File: src/rtl/vc_arbiter_ctrl.sv
// Round-robin pop controller: four 6-bit VC FIFOs into one downstream FIFO, plus threshold and error aggregation.
// Latency: pop in cycle t gives push_out/data_out in cycle t+2 (registered); pop itself is combinational.
// Backpressure: pausa_in stalls new pops in the same cycle; up to two in-flight words still push.
//
// Ports:
//   clk, reset          single rising-edge clock, synchronous active-high reset
//   init                holds the block in INIT and loads umbral_*_in every cycle
//   umbral_*_in         thresholds loaded while in INIT; umbral_* drive them to all FIFOs
//   fifo_empty/error    per-VC flags, bit i = VCi
//   fifo_data           per-VC read data, VCi at [DATA_WIDTH*i +: DATA_WIDTH]
//   pausa_in            downstream almost-full
//   pop                 one-hot pop to the VC FIFOs
//   push_out, data_out  registered push to the downstream FIFO
//   state, idle         FSM state (INIT=0, IDLE=1, ACTIVE=2) and IDLE indicator
//   error_out           sticky OR of fifo_error, cleared only by reset
module vc_arbiter_ctrl #(
  parameter int                      DATA_WIDTH      = 6,
  parameter int                      UMBRAL_WIDTH    = 2,
  parameter logic [UMBRAL_WIDTH-1:0] UMBRAL_ALTO_RST = 2,
  parameter logic [UMBRAL_WIDTH-1:0] UMBRAL_BAJO_RST = 1
) (
  input  logic                    clk,
  input  logic                    reset,
  input  logic                    init,
  input  logic [UMBRAL_WIDTH-1:0] umbral_alto_in,
  input  logic [UMBRAL_WIDTH-1:0] umbral_bajo_in,
  input  logic [3:0]              fifo_empty,
  input  logic [3:0]              fifo_error,
  input  logic [4*DATA_WIDTH-1:0] fifo_data,
  input  logic                    pausa_in,
  output logic [3:0]              pop,
  output logic                    push_out,
  output logic [DATA_WIDTH-1:0]   data_out,
  output logic [UMBRAL_WIDTH-1:0] umbral_alto,
  output logic [UMBRAL_WIDTH-1:0] umbral_bajo,
  output logic [1:0]              state,
  output logic                    idle,
  output logic                    error_out
);

  typedef enum logic [1:0] {
    ST_INIT   = 2'd0,
    ST_IDLE   = 2'd1,
    ST_ACTIVE = 2'd2
  } state_t;

  state_t                  state_q, state_d;
  logic [1:0]              ptr_q, ptr_d;        // VC granted most recently
  logic [3:0]              last_q, last_d;      // one-hot grant of the previous cycle
  logic                    s1_vld_q, s1_vld_d;  // FIFO read data valid this cycle
  logic [1:0]              s1_sel_q, s1_sel_d;
  logic                    push_q, push_d;
  logic [DATA_WIDTH-1:0]   data_q, data_d;
  logic [UMBRAL_WIDTH-1:0] alto_q, alto_d;
  logic [UMBRAL_WIDTH-1:0] bajo_q, bajo_d;
  logic                    err_q, err_d;

  logic [DATA_WIDTH-1:0]   vc_word [4];
  logic [3:0]              eligible;
  logic                    grant_vld;
  logic [1:0]              grant_idx;
  logic [1:0]              cand;

  always_comb begin
    for (int i = 0; i < 4; i++) begin
      vc_word[i] = fifo_data[i*DATA_WIDTH +: DATA_WIDTH];
    end
  end

  // Circular search starting just after the last grant; the previous
  // cycle's VC is masked so its registered empty flag has time to update.
  always_comb begin
    eligible  = ~fifo_empty & ~last_q;
    grant_vld = 1'b0;
    grant_idx = ptr_q;
    cand      = ptr_q;
    for (int k = 1; k <= 4; k++) begin
      cand = ptr_q + 2'(k);
      if (!grant_vld && eligible[cand]) begin
        grant_vld = 1'b1;
        grant_idx = cand;
      end
    end
    // A pop during reset would consume a word the pipeline is about to drop.
    if (reset || pausa_in || (state_q != ST_ACTIVE)) begin
      grant_vld = 1'b0;
    end
  end

  assign pop = grant_vld ? (4'b0001 << grant_idx) : 4'b0000;

  always_comb begin
    state_d = state_q;
    case (state_q)
      ST_INIT:   if (!init) state_d = ST_IDLE;
      ST_IDLE:   if (fifo_empty != 4'hF) state_d = ST_ACTIVE;
      // Stay active until both pipeline stages have drained.
      ST_ACTIVE: if ((fifo_empty == 4'hF) && !s1_vld_q && !push_q) state_d = ST_IDLE;
      default:   state_d = ST_INIT;
    endcase
    if (init) state_d = ST_INIT;

    ptr_d    = grant_vld ? grant_idx : ptr_q;
    last_d   = pop;
    s1_vld_d = grant_vld;
    s1_sel_d = grant_vld ? grant_idx : s1_sel_q;
    push_d   = s1_vld_q;
    data_d   = s1_vld_q ? vc_word[s1_sel_q] : data_q;
    alto_d   = (state_q == ST_INIT) ? umbral_alto_in : alto_q;
    bajo_d   = (state_q == ST_INIT) ? umbral_bajo_in : bajo_q;
    err_d    = err_q | (|fifo_error);
  end

  always_ff @(posedge clk) begin
    if (reset) begin
      state_q  <= ST_INIT;
      ptr_q    <= 2'd3;
      last_q   <= 4'b0000;
      s1_vld_q <= 1'b0;
      s1_sel_q <= 2'd0;
      push_q   <= 1'b0;
      data_q   <= '0;
      alto_q   <= UMBRAL_ALTO_RST;
      bajo_q   <= UMBRAL_BAJO_RST;
      err_q    <= 1'b0;
    end else begin
      state_q  <= state_d;
      ptr_q    <= ptr_d;
      last_q   <= last_d;
      s1_vld_q <= s1_vld_d;
      s1_sel_q <= s1_sel_d;
      push_q   <= push_d;
      data_q   <= data_d;
      alto_q   <= alto_d;
      bajo_q   <= bajo_d;
      err_q    <= err_d;
    end
  end

  assign push_out    = push_q;
  assign data_out    = data_q;
  assign umbral_alto = alto_q;
  assign umbral_bajo = bajo_q;
  assign state       = state_q;
  assign idle        = (state_q == ST_IDLE);
  assign error_out   = err_q;

endmodule

File: config.mk
export PLATFORM = ihp-sg13g2
export DESIGN_NAME = vc_arbiter_ctrl
export DESIGN_NICKNAME = d
export VERILOG_FILES = /design/src/rtl/vc_arbiter_ctrl.sv
export SDC_FILE = /design/constraint.sdc
export NUM_CORES = 1
export LEC_CHECK = 0
export ABC_AREA = 0
export ABC_CLOCK_PERIOD_IN_PS = 1500
export BUFFER_PORTS_ARGS = -buffer_cell sg13g2_buf_2
export CORE_MARGIN = 20
export CORE_UTILIZATION = 53
export CTS_CLUSTER_DIAMETER = 120
export DETAILED_ROUTE_END_ITERATION = 10
export PLACE_DENSITY = 0.83
export SYNTH_ARGS = -nofsm -noshare
export SYNTH_HDL_FRONTEND = slang
export SYNTH_SLANG_ARGS = --single-unit
File: constraint.sdc
create_clock -name clk -period 1.5 [get_ports clk]
set_input_delay 0.225 -clock clk [delete_from_list [all_inputs] [get_ports clk]]
set_output_delay 0.225 -clock clk [all_outputs]
set_load 0.02 [all_outputs]
# After elaboration in Yosys (flattened, before gate mapping)
# Cells that the tools add are included.
[op_classes]
addsub = 3
mul = 0
div = 0
order_cmp = 5
eq_ne = 7
shift = 1
mux = 24
n_bitwise = 5
reduce_logical = 16
[op_table]
columns = ["cell", "count"]
rows = [
  ["6-bit binary-select mux with 2-bit select", 1],
  ["2-bit by 3-bit less-than comparator with 1-bit output (second input constant)", 4],
  ["2-bit 2-to-1 mux", 6],
  ["6-bit 2-to-1 mux", 2],
  ["1-bit 2-to-1 mux", 9],
  ["1-bit binary-select mux with 2-bit select", 4],
  ["4-bit inverter", 2],
  ["2-bit one-hot mux with 3 select lines", 1],
  ["1-bit logical AND", 5],
  ["1-bit logical NOT", 5],
  ["2-bit adder (second input constant)", 2],
  ["4-bit bitwise AND", 1],
  ["4-bit equality test (second input constant)", 1],
  ["4-bit 2-to-1 mux", 1],
  ["2-bit inequality test (second input constant)", 2],
  ["4-bit inequality test (second input constant)", 1],
  ["4-bit OR reduction", 1],
  ["1-bit by 2-bit left shift with 4-bit output (first input constant)", 1],
  ["3-bit >= comparator (second input constant)", 1],
  ["2-bit inverter with 3-bit output", 1],
  ["2-bit by 1-bit adder with 2-bit output (second input constant)", 1],
  ["2-bit by 1-bit equality test with 1-bit output (second input constant)", 1],
  ["2-bit equality test (second input constant)", 1],
  ["2-bit logical NOT", 1],
  ["other kinds (5)", 6],
]
[totals]
regBits = 23
latch_bits = 0
ramBits = 0
rom_bits = 0
word_cells = 71
memories = 0

# Longest topological paths before layout
# Gate-level depths: netlist of the first run.
[depth]
depth_word = 16
ltp_mapped = 7

# Worst setup path before layout of the first run
# No wires, ideal clock.
[synth_timing]
path_kind = "register to output"
start = "register state_q[1], in the netlist state[1]"
end = "output pop[0]"
arrival_ns = 1.020
setup_slack_ns = 0.255
stages_incl_launch_ff = 6
n_path_buf = 0
cell_sequence = "dfrbpq_1 > inv_2 > or4_1 > nand2b_2 > nor3_2 > nor2b_1"
[synth_via]
elab_chain_cells = 4
[synth_rtl]
columns = ["item", "line_no", "rtl"]
rows = [
  ["start, declared", "47", "state_t state_q, state_d;"],
  ["start signal, assigned", "127", "state_q <= state_d;"],
  ["2-bit inequality test", "85", "if (reset || pausa_in || (state_q != ST_ACTIVE)) begin"],
  ["1-bit logical OR", "85", ""],
  ["1-bit 2-to-1 mux", "85", ""],
  ["4-bit 2-to-1 mux", "90", "assign pop = grant_vld ? (4'b0001 << grant_idx) : 4'b0000;"],
  ["end, declared", "31", "output logic [3:0] pop,"],
]
# No other way between the ends.

# Final worst setup path of the first run
# Same ends and word-level chain as after synthesis.

==> results of run 1 <==
==> per-stage QoR <==
stage          power [mW]  util [%]
2_1_floorplan      0.9119         -
3_3_place_gp       0.9634     75.05
3_5_place_dp       0.9693     75.05
4_1_cts             1.152     76.31
5_1_grt             1.191     76.77
6_report            1.150     76.77
==> worst min path at each step <==
stage                                startpoint  cells after the start                           to
finish                                     init                      2        state[1]$_SDFFE_PP0P_
global route                               init                      2        state[1]$_SDFFE_PP0P_
CTS                                        init                      2        state[1]$_SDFFE_PP0P_
detailed placement  umbral_bajo[1]$_SDFFE_PP0P_                      2  umbral_bajo[1]$_SDFFE_PP0P_
global placement           error_out$_SDFF_PP0_                      2         error_out$_SDFF_PP0_
floorplan                                  init                      1        state[0]$_SDFFE_PP0P_
==> power groups by stage <==
stage / logic [mW] / clock network, mW / registers [mW]
floorplan: 0.0584 / 0 / 0.854
global placement: 0.115 / 0 / 0.848
detailed placement: 0.120 / 0 / 0.849
CTS: 0.121 / 0.198 / 0.833
global route: 0.135 / 0.223 / 0.833
finish: 0.123 / 0.192 / 0.834
==> kinds of logic (layout without fill, tap and decap cells) <==
logic type             Yosys count  after routing  synth area share (%)
and+or+nand+nor                 67             67                 25.35
muxes                            8              8                 11.28
other                            1             23                0.3091
AOI/OAI and AO/OA               26             26                 10.82
buffers and inverters           12             77                 4.250
DFF                             23             23                 47.99
==> timing repair <==
action,4_1_cts,5_1_grt
resized for setup,0,2
endpoints found under the setup margin,0,4
setup buffers,0,2
==> worst max-delay path, delay by kind of cell, from the launching register on <==
kind,cells,cell delay (ns)
buffers and inverters,2,0.14
and+or+nand+nor,4,0.65
DFF,1,0.22
==> final cells by class <==
cell class,count,area [sq um]
flip-flops and latches,23,1130
multi-input cells,101,1114
fillers,188,930.8
repair buffers,66,584.2
tie cells,23,166.9
clock buffers,5,45.36
inverters,5,29.03
clock inverters,1,5.443
==> state kept, by name (all words and copies together), names as in the netlist <==
name         cells
s1_sel_q         2
data_out         6
push_d           1
umbral_bajo      2
push_out         1
ptr_q            2
umbral_alto      2
state            2
last_q           4
error_out        1
==> metal layers <==
layer	vias to the layer above	GRT usage, %	part of all wire (%)
Metal1	652	-	-
Metal2	562	19.05	58
Metal3	26	9.603	40
Metal4	0	0	1.9
Metal5	-	0	0
==> cell usage in the layout (no fill, tap or decap), types with 3 or more instances in the layout <==
cell / count
and2_1: 3
or2_1: 5
inv_1: 5
o21ai_1: 9
dfrbpq_1: 21
nor2b_1: 13
nor3_1: 9
buf_2: 63
mux4_1: 6
nand2_1: 6
nor2_1: 19
a21oi_1: 13
tiehi: 23
buf_1: 8
==> flow_summary.yaml, run 1 <==
critical_path:
  crit_chain: "inv_2, or4_1, nand2b_2, nor3_2, nor2b_1, buf_2"
  startpoint: "state[1]$_SDFFE_PP0P_"
  crit_end: "pop[0]"
  cp.arrival_ns: 1.19
  r2r_end: "s1_sel_q[0]$_SDFFE_PP0P_"
  cp_slowest_stage_delay_ns: 0.24
  cpMaxStageDelayCell: "or4_1"
  endpoint_kind: "primary output"
  reg2reg_from: "ptr_q[1]$_SDFFE_PP1P_"
  required_ns: 1.27
  cp_max_fo: 4
  r2r_cells: 7
  crit_type: "flop to primary output"
  r2r_slack_ns: 0.35
  worstSetupStartpointType: "flop"
detailed_routing:
  drc: 0
  ant_nets: 0
  wirelength_metal2_microns: 3195
  wl_metal4_microns: 106
  drtIter0Drc: 61
  dr.pass1.iters: 4
  via_count: 1240
  wl_microns: 5472
  wl_metal3_microns: 2170
  wl_per_cell_microns: 24.43
  vias_per_cell: 5.536
synthesis:
  synth_top_area_share_pct: 47.99
  yosys-top-cells-area: "dfrbpq_1 (48%), mux4_1 (9.7%), nor2_1 (5.9%)"
  synthCells: 137
  synth_cell_type_count: 29
  synth_top_area_cell: "dfrbpq_1"
  ys_ff_latch: 23
  yosysWarnings: 1
  synth_area_sq_um: 2348
  netlist_top_cells_count: "dfrbpq_1 (23), nor2_1 (19), a21oi_1 (13), nor2b_1 (13)"
  avgSynthCellArea_sq_um: 17.14
  yosysMostFrequentCell: "dfrbpq_1"
  ys.flop_type: "dfrbpq_1"
  ys_seq_area_share_pct: 47.99
global_route:
  grt_max_degree: 9
  grtUsageTotal_pct: 6.852
  grt_pass1_vias: 1237
  grt_pass1_wl_microns: 8258
  grt-ovfl-total: 0
  antenna_found_initial: 0
clock_tree:
  cts_tree: "built"
  cts-root-buf: "buf_2"
  cts-hold-fix-buffers: 0
  clk_latency_ns: 0.19
  cts.sinks: 23
  htreeDepth: 2
  cts_buffers: 5
  cts.path.max_buffers: 2
  clk_pin_slew_ns: 0.07
placement:
  dp_hpwl_microns: 4647
  place_ws_ns: 0.2370
  gp_congestion: 0.5302
  place_area_sq_um: 3006
  numPortBuffers: 58
  dp.cells: 216
sta:
  timing.hold.ws_ns: 0.1529
  fin_ws_ns: 0.08228
  finalCriticalPeriod_ns: 1.418
  drv_fanout: 0
  rsz0062_at_grt: "no"
  slew_headroom_pct: 86.85
  hold_viol_final: 0
  finClkSkew_ns: 0.004351
  fin_crit_sh_pct: 94.51
  max_freq_mhz: 705.4
  worst_slew_pin_slew_ns: 0.3297
  slew_violations: 0
  finalSetupViolations: 0
  fin_tns_setup_ns: 0
floorplanning:
  die_x_microns: 106.6
  num_tap_cells: 0
  ioPinCount: 59
  die_y_microns: 106.6
  initial_utilization_pct: 58.61
  rows: 16
  fp.coreArea_sq_um: 4006
  dieArea_sq_um: 11350
final_layout:
  fin_cells: 224
  fin_area_sq_um: 3075
  antenna_cells: 0
  drive_gt1_share_pct: 31.70
  synthToLayoutAreaGrowth_pct: 30.99
  final_nets: 265
pwr:
  p_clk_share_pct: 16.7
  internal_power_uw: 956.9
  seqPwrFrac_pct: 72.5
  switching_share_pct: 16.77
  pwr-share-comb_pct: 10.7
  power_density_nw_per_um2: 373.9
  p_sw_uw: 192.9
  p_leak_nw: 73.82
  vdd_drop_max_mv: 2.210
min_path:
  hold_class: "input pin to flop"
outcome:
  status: "complete, no violations"
run:
  timing.max_cap.violations: 0
(Power assumes the default switching activity.)
==> inputs of run 2 (changes only) <==
--- a/config.mk
+++ b/config.mk
@@ -5,14 +5,14 @@
 export SDC_FILE = /design/constraint.sdc
 export NUM_CORES = 1
 export LEC_CHECK = 0
-export ABC_AREA = 0
+export ABC_AREA = 1
 export ABC_CLOCK_PERIOD_IN_PS = 1500
 export BUFFER_PORTS_ARGS = -buffer_cell sg13g2_buf_2
 export CORE_MARGIN = 20
-export CORE_UTILIZATION = 53
+export CORE_UTILIZATION = 54
 export CTS_CLUSTER_DIAMETER = 120
 export DETAILED_ROUTE_END_ITERATION = 10
-export PLACE_DENSITY = 0.83
+export PLACE_DENSITY = 0.84
 export SYNTH_ARGS = -nofsm -noshare
 export SYNTH_HDL_FRONTEND = slang
 export SYNTH_SLANG_ARGS = --single-unit
==> run 2 against run 1 <==
Net effect:
- the flow now finishes with violations (setup timing)
- setup slack got worse by 0.13 ns
- register-to-register slack got worse by 0.19 ns
- maximum frequency decreased by 8.4%
- largest power group unchanged
- highest routed layer unchanged
==> flow_summary.yaml, run 2 <==
outcome:
  status: "complete, but fails checks"
  violations: "setup timing"
detailed_routing:
  wl_metal3_microns: 1985
  vias_per_cell: 4.906
  via_count: 1354
  drc: 0
  wl_microns: 5602
  drtIter0Drc: 68
  wl_metal4_microns: 165
  wl_per_cell_microns: 20.30
  wirelength_metal2_microns: 3451
  ant_nets: 0
  dr.pass1.iters: 4
critical_path:
  cp_top_family: "simple AND/OR/NAND/NOR gates"
  required_ns: 1.27
  cp.arrival_ns: 1.32
  cp_num_buf_inv: 4
  cp_max_fo: 5
  cp_slowest_stage_delay_ns: 0.23
  cpMaxStageDelayCell: "dfrbpq_2"
  endpoint_kind: "primary output"
  crit_chain: "buf_8, inv_8, nand2_2, nand2_2, nor2_2, nor2_2, a21oi_2, buf_1, a21oi_2, nand2_2, nor2_1, buf_2"
  cp.depth: 12
  r2r_cells: 12
  cp_common_cell: "nand2_2"
  reg2reg_from: "ptr_q[0]$_SDFFE_PP1P_"
  worstSetupStartpointType: "flop"
  crit_end: "pop[1]"
  r2r_slack_ns: 0.16
  crit_type: "flop to primary output"
  r2r_end: "last_q[0]$_SDFF_PP0_"
  startpoint: "ptr_q[0]$_SDFFE_PP1P_"
clock_tree:
  cts.sinks: 23
  cts_buffers: 5
  cts-root-buf: "buf_2"
  clk_pin_slew_ns: 0.07
  cts-hold-fix-buffers: 0
  cts_tree: "built"
  clk_latency_ns: 0.19
  htreeDepth: 2
  cts.path.max_buffers: 2
final_layout:
  largest_reg_flops: 6
  drive_gt1_share_pct: 33.33
  antenna_cells: 0
  final_cell_mix: "buf_2 (63), tiehi (23), buf_1 (23), dfrbpq_1 (21)"
  final_nets: 317
  fin_util_pct: 78.22
  synthToLayoutAreaGrowth_pct: 35.77
  nFillCells: 224
  fin_area_sq_um: 3402
  final_common_cell: "buf_2"
synthesis:
  synth_cell_type_count: 25
  yosys-top-cells-area: "dfrbpq_1 (45%), a21oi_1 (7.2%), nand2_1 (6.4%)"
  synth.area.mux_share_pct: 4.345
  netlist_top_cells_count: "dfrbpq_1 (23), nand2_1 (22), a21oi_1 (20)"
  synth_comb_area_leader: "simple AND/OR/NAND/NOR gates"
  synth_area_sq_um: 2506
  yosysMostFrequentCell: "dfrbpq_1"
  avgSynthCellArea_sq_um: 14.65
  synthCells: 171
  ys.flop_type: "dfrbpq_1"
  ys_seq_area_share_pct: 44.97
  synth_top_area_share_pct: 44.97
  synth_xor_area_share_pct: 1.738
  synth_compound_area_share_pct: 15.20
  ys_ff_latch: 23
  synth-simple-area-share_pct: 25.49
  yosysWarnings: 1
  synth_top_area_cell: "dfrbpq_1"
pwr:
  p_leak_nw: 73.96
  vdd_drop_max_mv: 5.806
  power_density_nw_per_um2: 349.0
placement:
  dp_hpwl_microns: 4519
  place_ws_ns: 0.09986
  place_area_sq_um: 3211
  numPortBuffers: 58
  gp_congestion: 0.5233
global_route:
  grt_pass1_vias: 1291
  grtUsageTotal_pct: 6.404
  grt_pass1_wl_microns: 8244
  grt_max_degree: 9
  grt-ovfl-total: 0
  antenna_found_initial: 0
sta:
  fin_crit_sh_pct: 103.2
  finClkSkew_ns: 0.004220
  finalSetupViolations: 3
  max_freq_mhz: 646.0
  hold_viol_final: 0
  rsz0062_at_grt: "yes"
  timing.hold.ws_ns: 0.1857
  drv_fanout: 0
  worst_slew_pin_slew_ns: 0.3169
  fin_ws_ns: -0.04807
  slew_headroom_pct: 87.36
  finalCriticalPeriod_ns: 1.548
  slew_violations: 0
floorplanning:
  ioPinCount: 59
  fp.coreArea_sq_um: 4349
  num_tap_cells: 0
  dieArea_sq_um: 11690
  die_y_microns: 108.1
  initial_utilization_pct: 57.61
  rows: 17
  die_x_microns: 108.1
run:
  timing.max_cap.violations: 0
min_path:
  holdPathStages: 3
  hold_class: "input pin to flop"
[run 2: timing repair]
| item | in CTS | in global routing |
|---|---|---|
| setup buffers | 5 | 8 |
| setup endpoints to repair | 4 | 4 |
| resized for setup | 6 | 4 |
| pin swaps | 4 | 11 |
[run 2: stage by stage]
step / instances / TNS (ns) / power [mW]
2_1_floorplan: 193 / 0 / 0.9293
3_3_place_gp: 257 / 0 / 0.9882
3_5_place_dp: 257 / 0 / 0.9910
4_1_cts: 268 / -0.1044 / 1.180
5_1_grt: 276 / -0.5026 / 1.224
6_report: 276 / -0.1313 / 1.187
[run 2: worst min path at each step]
stage	start	to
2_1_floorplan	reset	s1_sel_q[0]$_SDFFE_PP0P_
3_3_place_gp	umbral_bajo[0]$_SDFFE_PP1P_	umbral_bajo[0]$_SDFFE_PP1P_
3_5_place_dp	umbral_alto[1]$_SDFFE_PP1P_	umbral_alto[1]$_SDFFE_PP1P_
4_1_cts	umbral_bajo_in[1]	umbral_bajo[1]$_SDFFE_PP0P_
5_1_grt	umbral_bajo_in[1]	umbral_bajo[1]$_SDFFE_PP0P_
6_report	umbral_bajo_in[1]	umbral_bajo[1]$_SDFFE_PP0P_
[run 2: area by class of cell]
class / count / area, sq um / area share, %
multi-input combinational: 122 / 1207 / 35.47
sequential: 23 / 1130 / 33.23
timing repair buffer: 83 / 731.2 / 21.49
tie: 23 / 166.9 / 4.907
inverter: 19 / 116.1 / 3.413
clock buffer: 5 / 45.36 / 1.333
clock inverter: 1 / 5.443 / 0.1600
[run 2: kinds of logic after synthesis]
family | after synthesis
muxes | 6
buffers and inverters | 25
xor gates and xnor gates | 3
and+or+nand+nor | 74
AOI/OAI and AO/OA | 39
other | 1
DFF | 23
[run 2: report_power, final]
group	switching, mW	total, mW	internal [mW]
sequential	0.00638	0.836	0.829
clock	0.125	0.193	0.0688
combinational	0.0827	0.158	0.0756
total	0.214	1.19	0.974
[run 2: worst min-delay path, delay by kind of cell]
kind,cells,cell delay (ns)
buf+inv,2,0.09
compound gates,1,0.04
[run 2: layer usage]
layer	part of all wire [%]	vias up	global-route usage (%)
Metal1	-	769	-
Metal4	2.9	0	0
Metal2	62	558	18.37
Metal5	0	-	0
Metal3	35	27	8.578
==> inputs of run 3 (changes only) <==
--- a/config.mk
+++ b/config.mk
@@ -6,7 +6,7 @@
 export NUM_CORES = 1
 export LEC_CHECK = 0
 export ABC_AREA = 1
-export ABC_CLOCK_PERIOD_IN_PS = 1500
+export ABC_CLOCK_PERIOD_IN_PS = 1900
 export BUFFER_PORTS_ARGS = -buffer_cell sg13g2_buf_2
 export CORE_MARGIN = 20
 export CORE_UTILIZATION = 54
==> constraint.sdc (replaced) <==
create_clock -name clk -period 1.9 [get_ports clk]
set_input_delay 0.19 -clock clk [delete_from_list [all_inputs] [get_ports clk]]
set_output_delay 0.19 -clock clk [all_outputs]
set_load 0.02 [all_outputs]
==> run 3 against run 2 <==
Net effect:
- the flow now finishes without violations
- clock-buffer cell count is the same
- final area shrank 6.0%
- critical path type unchanged
- core utilization shrank 4.7 points
- via count shrank 6.1%
- die area is the same
- worst hold slack lost 0.035 ns
- largest power group unchanged
- register-to-register slack gained 0.42 ns
==> flow_summary.yaml, run 3 (synthesized netlist as in run 2, its figures left out) <==
pwr:
  vdd_drop_max_mv: 2.988
  p_leak_nw: 85.44
  power_density_nw_per_um2: 288.3
placement:
  numPortBuffers: 58
  dp.cells: 250
  gp_congestion: 0.5254
  dp_hpwl_microns: 4383
floorplanning:
  num_tap_cells: 0
  dieArea_sq_um: 11690
  die_y_microns: 108.1
  fp.coreArea_sq_um: 4349
  die_x_microns: 108.1
  ioPinCount: 59
  rows: 17
  initial_utilization_pct: 57.61
sta:
  rsz0062_at_grt: "no"
  finClkSkew_ns: 0.006032
  hold_viol_final: 0
  max_freq_mhz: 608.2
  finalSetupViolations: 0
  drv_fanout: 0
  slew_violations: 0
  finalCriticalPeriod_ns: 1.644
  worst_slew_pin_slew_ns: 0.2902
  slew_headroom_pct: 88.42
  fin_tns_setup_ns: 0
  fin_crit_sh_pct: 86.54
  timing.hold.ws_ns: 0.1510
detailed_routing:
  top_layer_used: "Metal4"
  wl_metal4_microns: 83
  wl_metal3_microns: 1949
  via_count: 1272
  dr.pass1.iters: 4
  drc: 0
  vias_per_cell: 4.969
  wl_per_cell_microns: 20.24
  wl_microns: 5181
  wirelength_metal2_microns: 3148
  ant_nets: 0
  drtIter0Drc: 44
critical_path:
  crit_chain: "xnor2_1, nand3_1, nand2_1, nand2b_1, nand3_1, nand3_1, nand2_1, nor2_1, buf_2"
  cpMaxStageDelayCell: "dfrbpq_2"
  worstSetupStartpointType: "flop"
  cp_max_fo: 8
  crit_type: "flop to primary output"
  endpoint_kind: "primary output"
  cp.arrival_ns: 1.45
  cp_slowest_stage_delay_ns: 0.28
  required_ns: 1.71
  cp_common_cell: "nand3_1"
global_route:
  grt_pass1_wl_microns: 8258
  grt_pass1_vias: 1315
  antenna_found_initial: 0
  grt_max_degree: 9
  grtUsageTotal_pct: 6.413
  grt-ovfl-total: 0
final_layout:
  synthToLayoutAreaGrowth_pct: 27.59
  fin_util_pct: 73.51
  final_nets: 297
  final_cell_mix: "buf_2 (63), tiehi (23), nand2_1 (22), dfrbpq_1 (22), a21oi_1 (20)"
  fin_cells: 256
  largest_reg_flops: 6
  drive_gt1_share_pct: 31.64
  antenna_cells: 0
  final_common_cell: "buf_2"
  nFillCells: 233
clock_tree:
  clk_pin_slew_ns: 0.06
  cts-root-buf: "buf_2"
  cts_tree: "built"
  htreeDepth: 2
  cts.sinks: 23
  clk_latency_ns: 0.20
  post_cts_resized: 0
  post-cts-setup-buffer-count: 0
  cts.path.max_buffers: 2
  cts_buffers: 5
  cts-hold-fix-buffers: 0
outcome:
  status: "complete, no violations"
min_path:
  hold_class: "input pin to flop"
run:
  timing.max_cap.violations: 0
[run 3: cell count changes in the layout (fill, tap and decap cells not counted), sizes merged]
cell,before,now
buf,88,68
[run 3: per-layer routing]
layer	up-vias	global-route usage, %
Metal4	0	0
Metal2	531	17.96
Metal1	726	-
Metal5	-	0
Metal3	15	8.908
[run 3: final timing paths]
check                                   start                     endpoint  slack [ns]  depth (start not counted)
hold / removal              umbral_bajo_in[1]  umbral_bajo[1]$_SDFFE_PP0P_        0.15                          3
setup / recovery        ptr_q[0]$_SDFFE_PP1P_                       pop[2]        0.26                          9
setup reg to reg        ptr_q[0]$_SDFFE_PP1P_        ptr_q[1]$_SDFFE_PP1P_        0.58                          8
hold reg to reg   umbral_alto[1]$_SDFFE_PP1P_  umbral_alto[1]$_SDFFE_PP1P_        0.31                          2
[run 3: power breakdown]
part	switching [mW]	total (mW)	internal, mW
Sequential	0.00519	0.660	0.654
Combinational	0.0576	0.108	0.0505
Clock	0.0998	0.154	0.0543
[run 3: metrics by stage]
step	area, sq um	power (mW)	worst slack [ns]
finish	3197	0.9218	0.2557
global route	3197	0.9539	0.06976
CTS	3195	0.9268	0.1159
detailed placement	3144	0.7789	0.3596
global placement	3144	0.7774	0.4268
floorplan	2665	0.7337	0.6376
[run 3: worst max-delay path, delay by kind of cell (launching register included)]
| kind | cells | cell delay [ns] |
|---|---|---|
| buffers and inverters | 1 | 0.11 |
| xor gates and xnor gates | 1 | 0.18 |
| and+or+nand+nor | 7 | 0.68 |
| DFF | 1 | 0.28 |
[run 3: layout make-up]
type	count	area, sq um	area share (%)
Sequential cell	23	1129	35.30
Tie cell	23	166.9	5.221
Timing Repair Buffer	63	562.5	17.59
Clock buffer	5	45.36	1.419
Inverter	19	116.1	3.632
Multi-Input combinational cell	122	1172	36.66
Clock inverter	1	5.443	0.1703
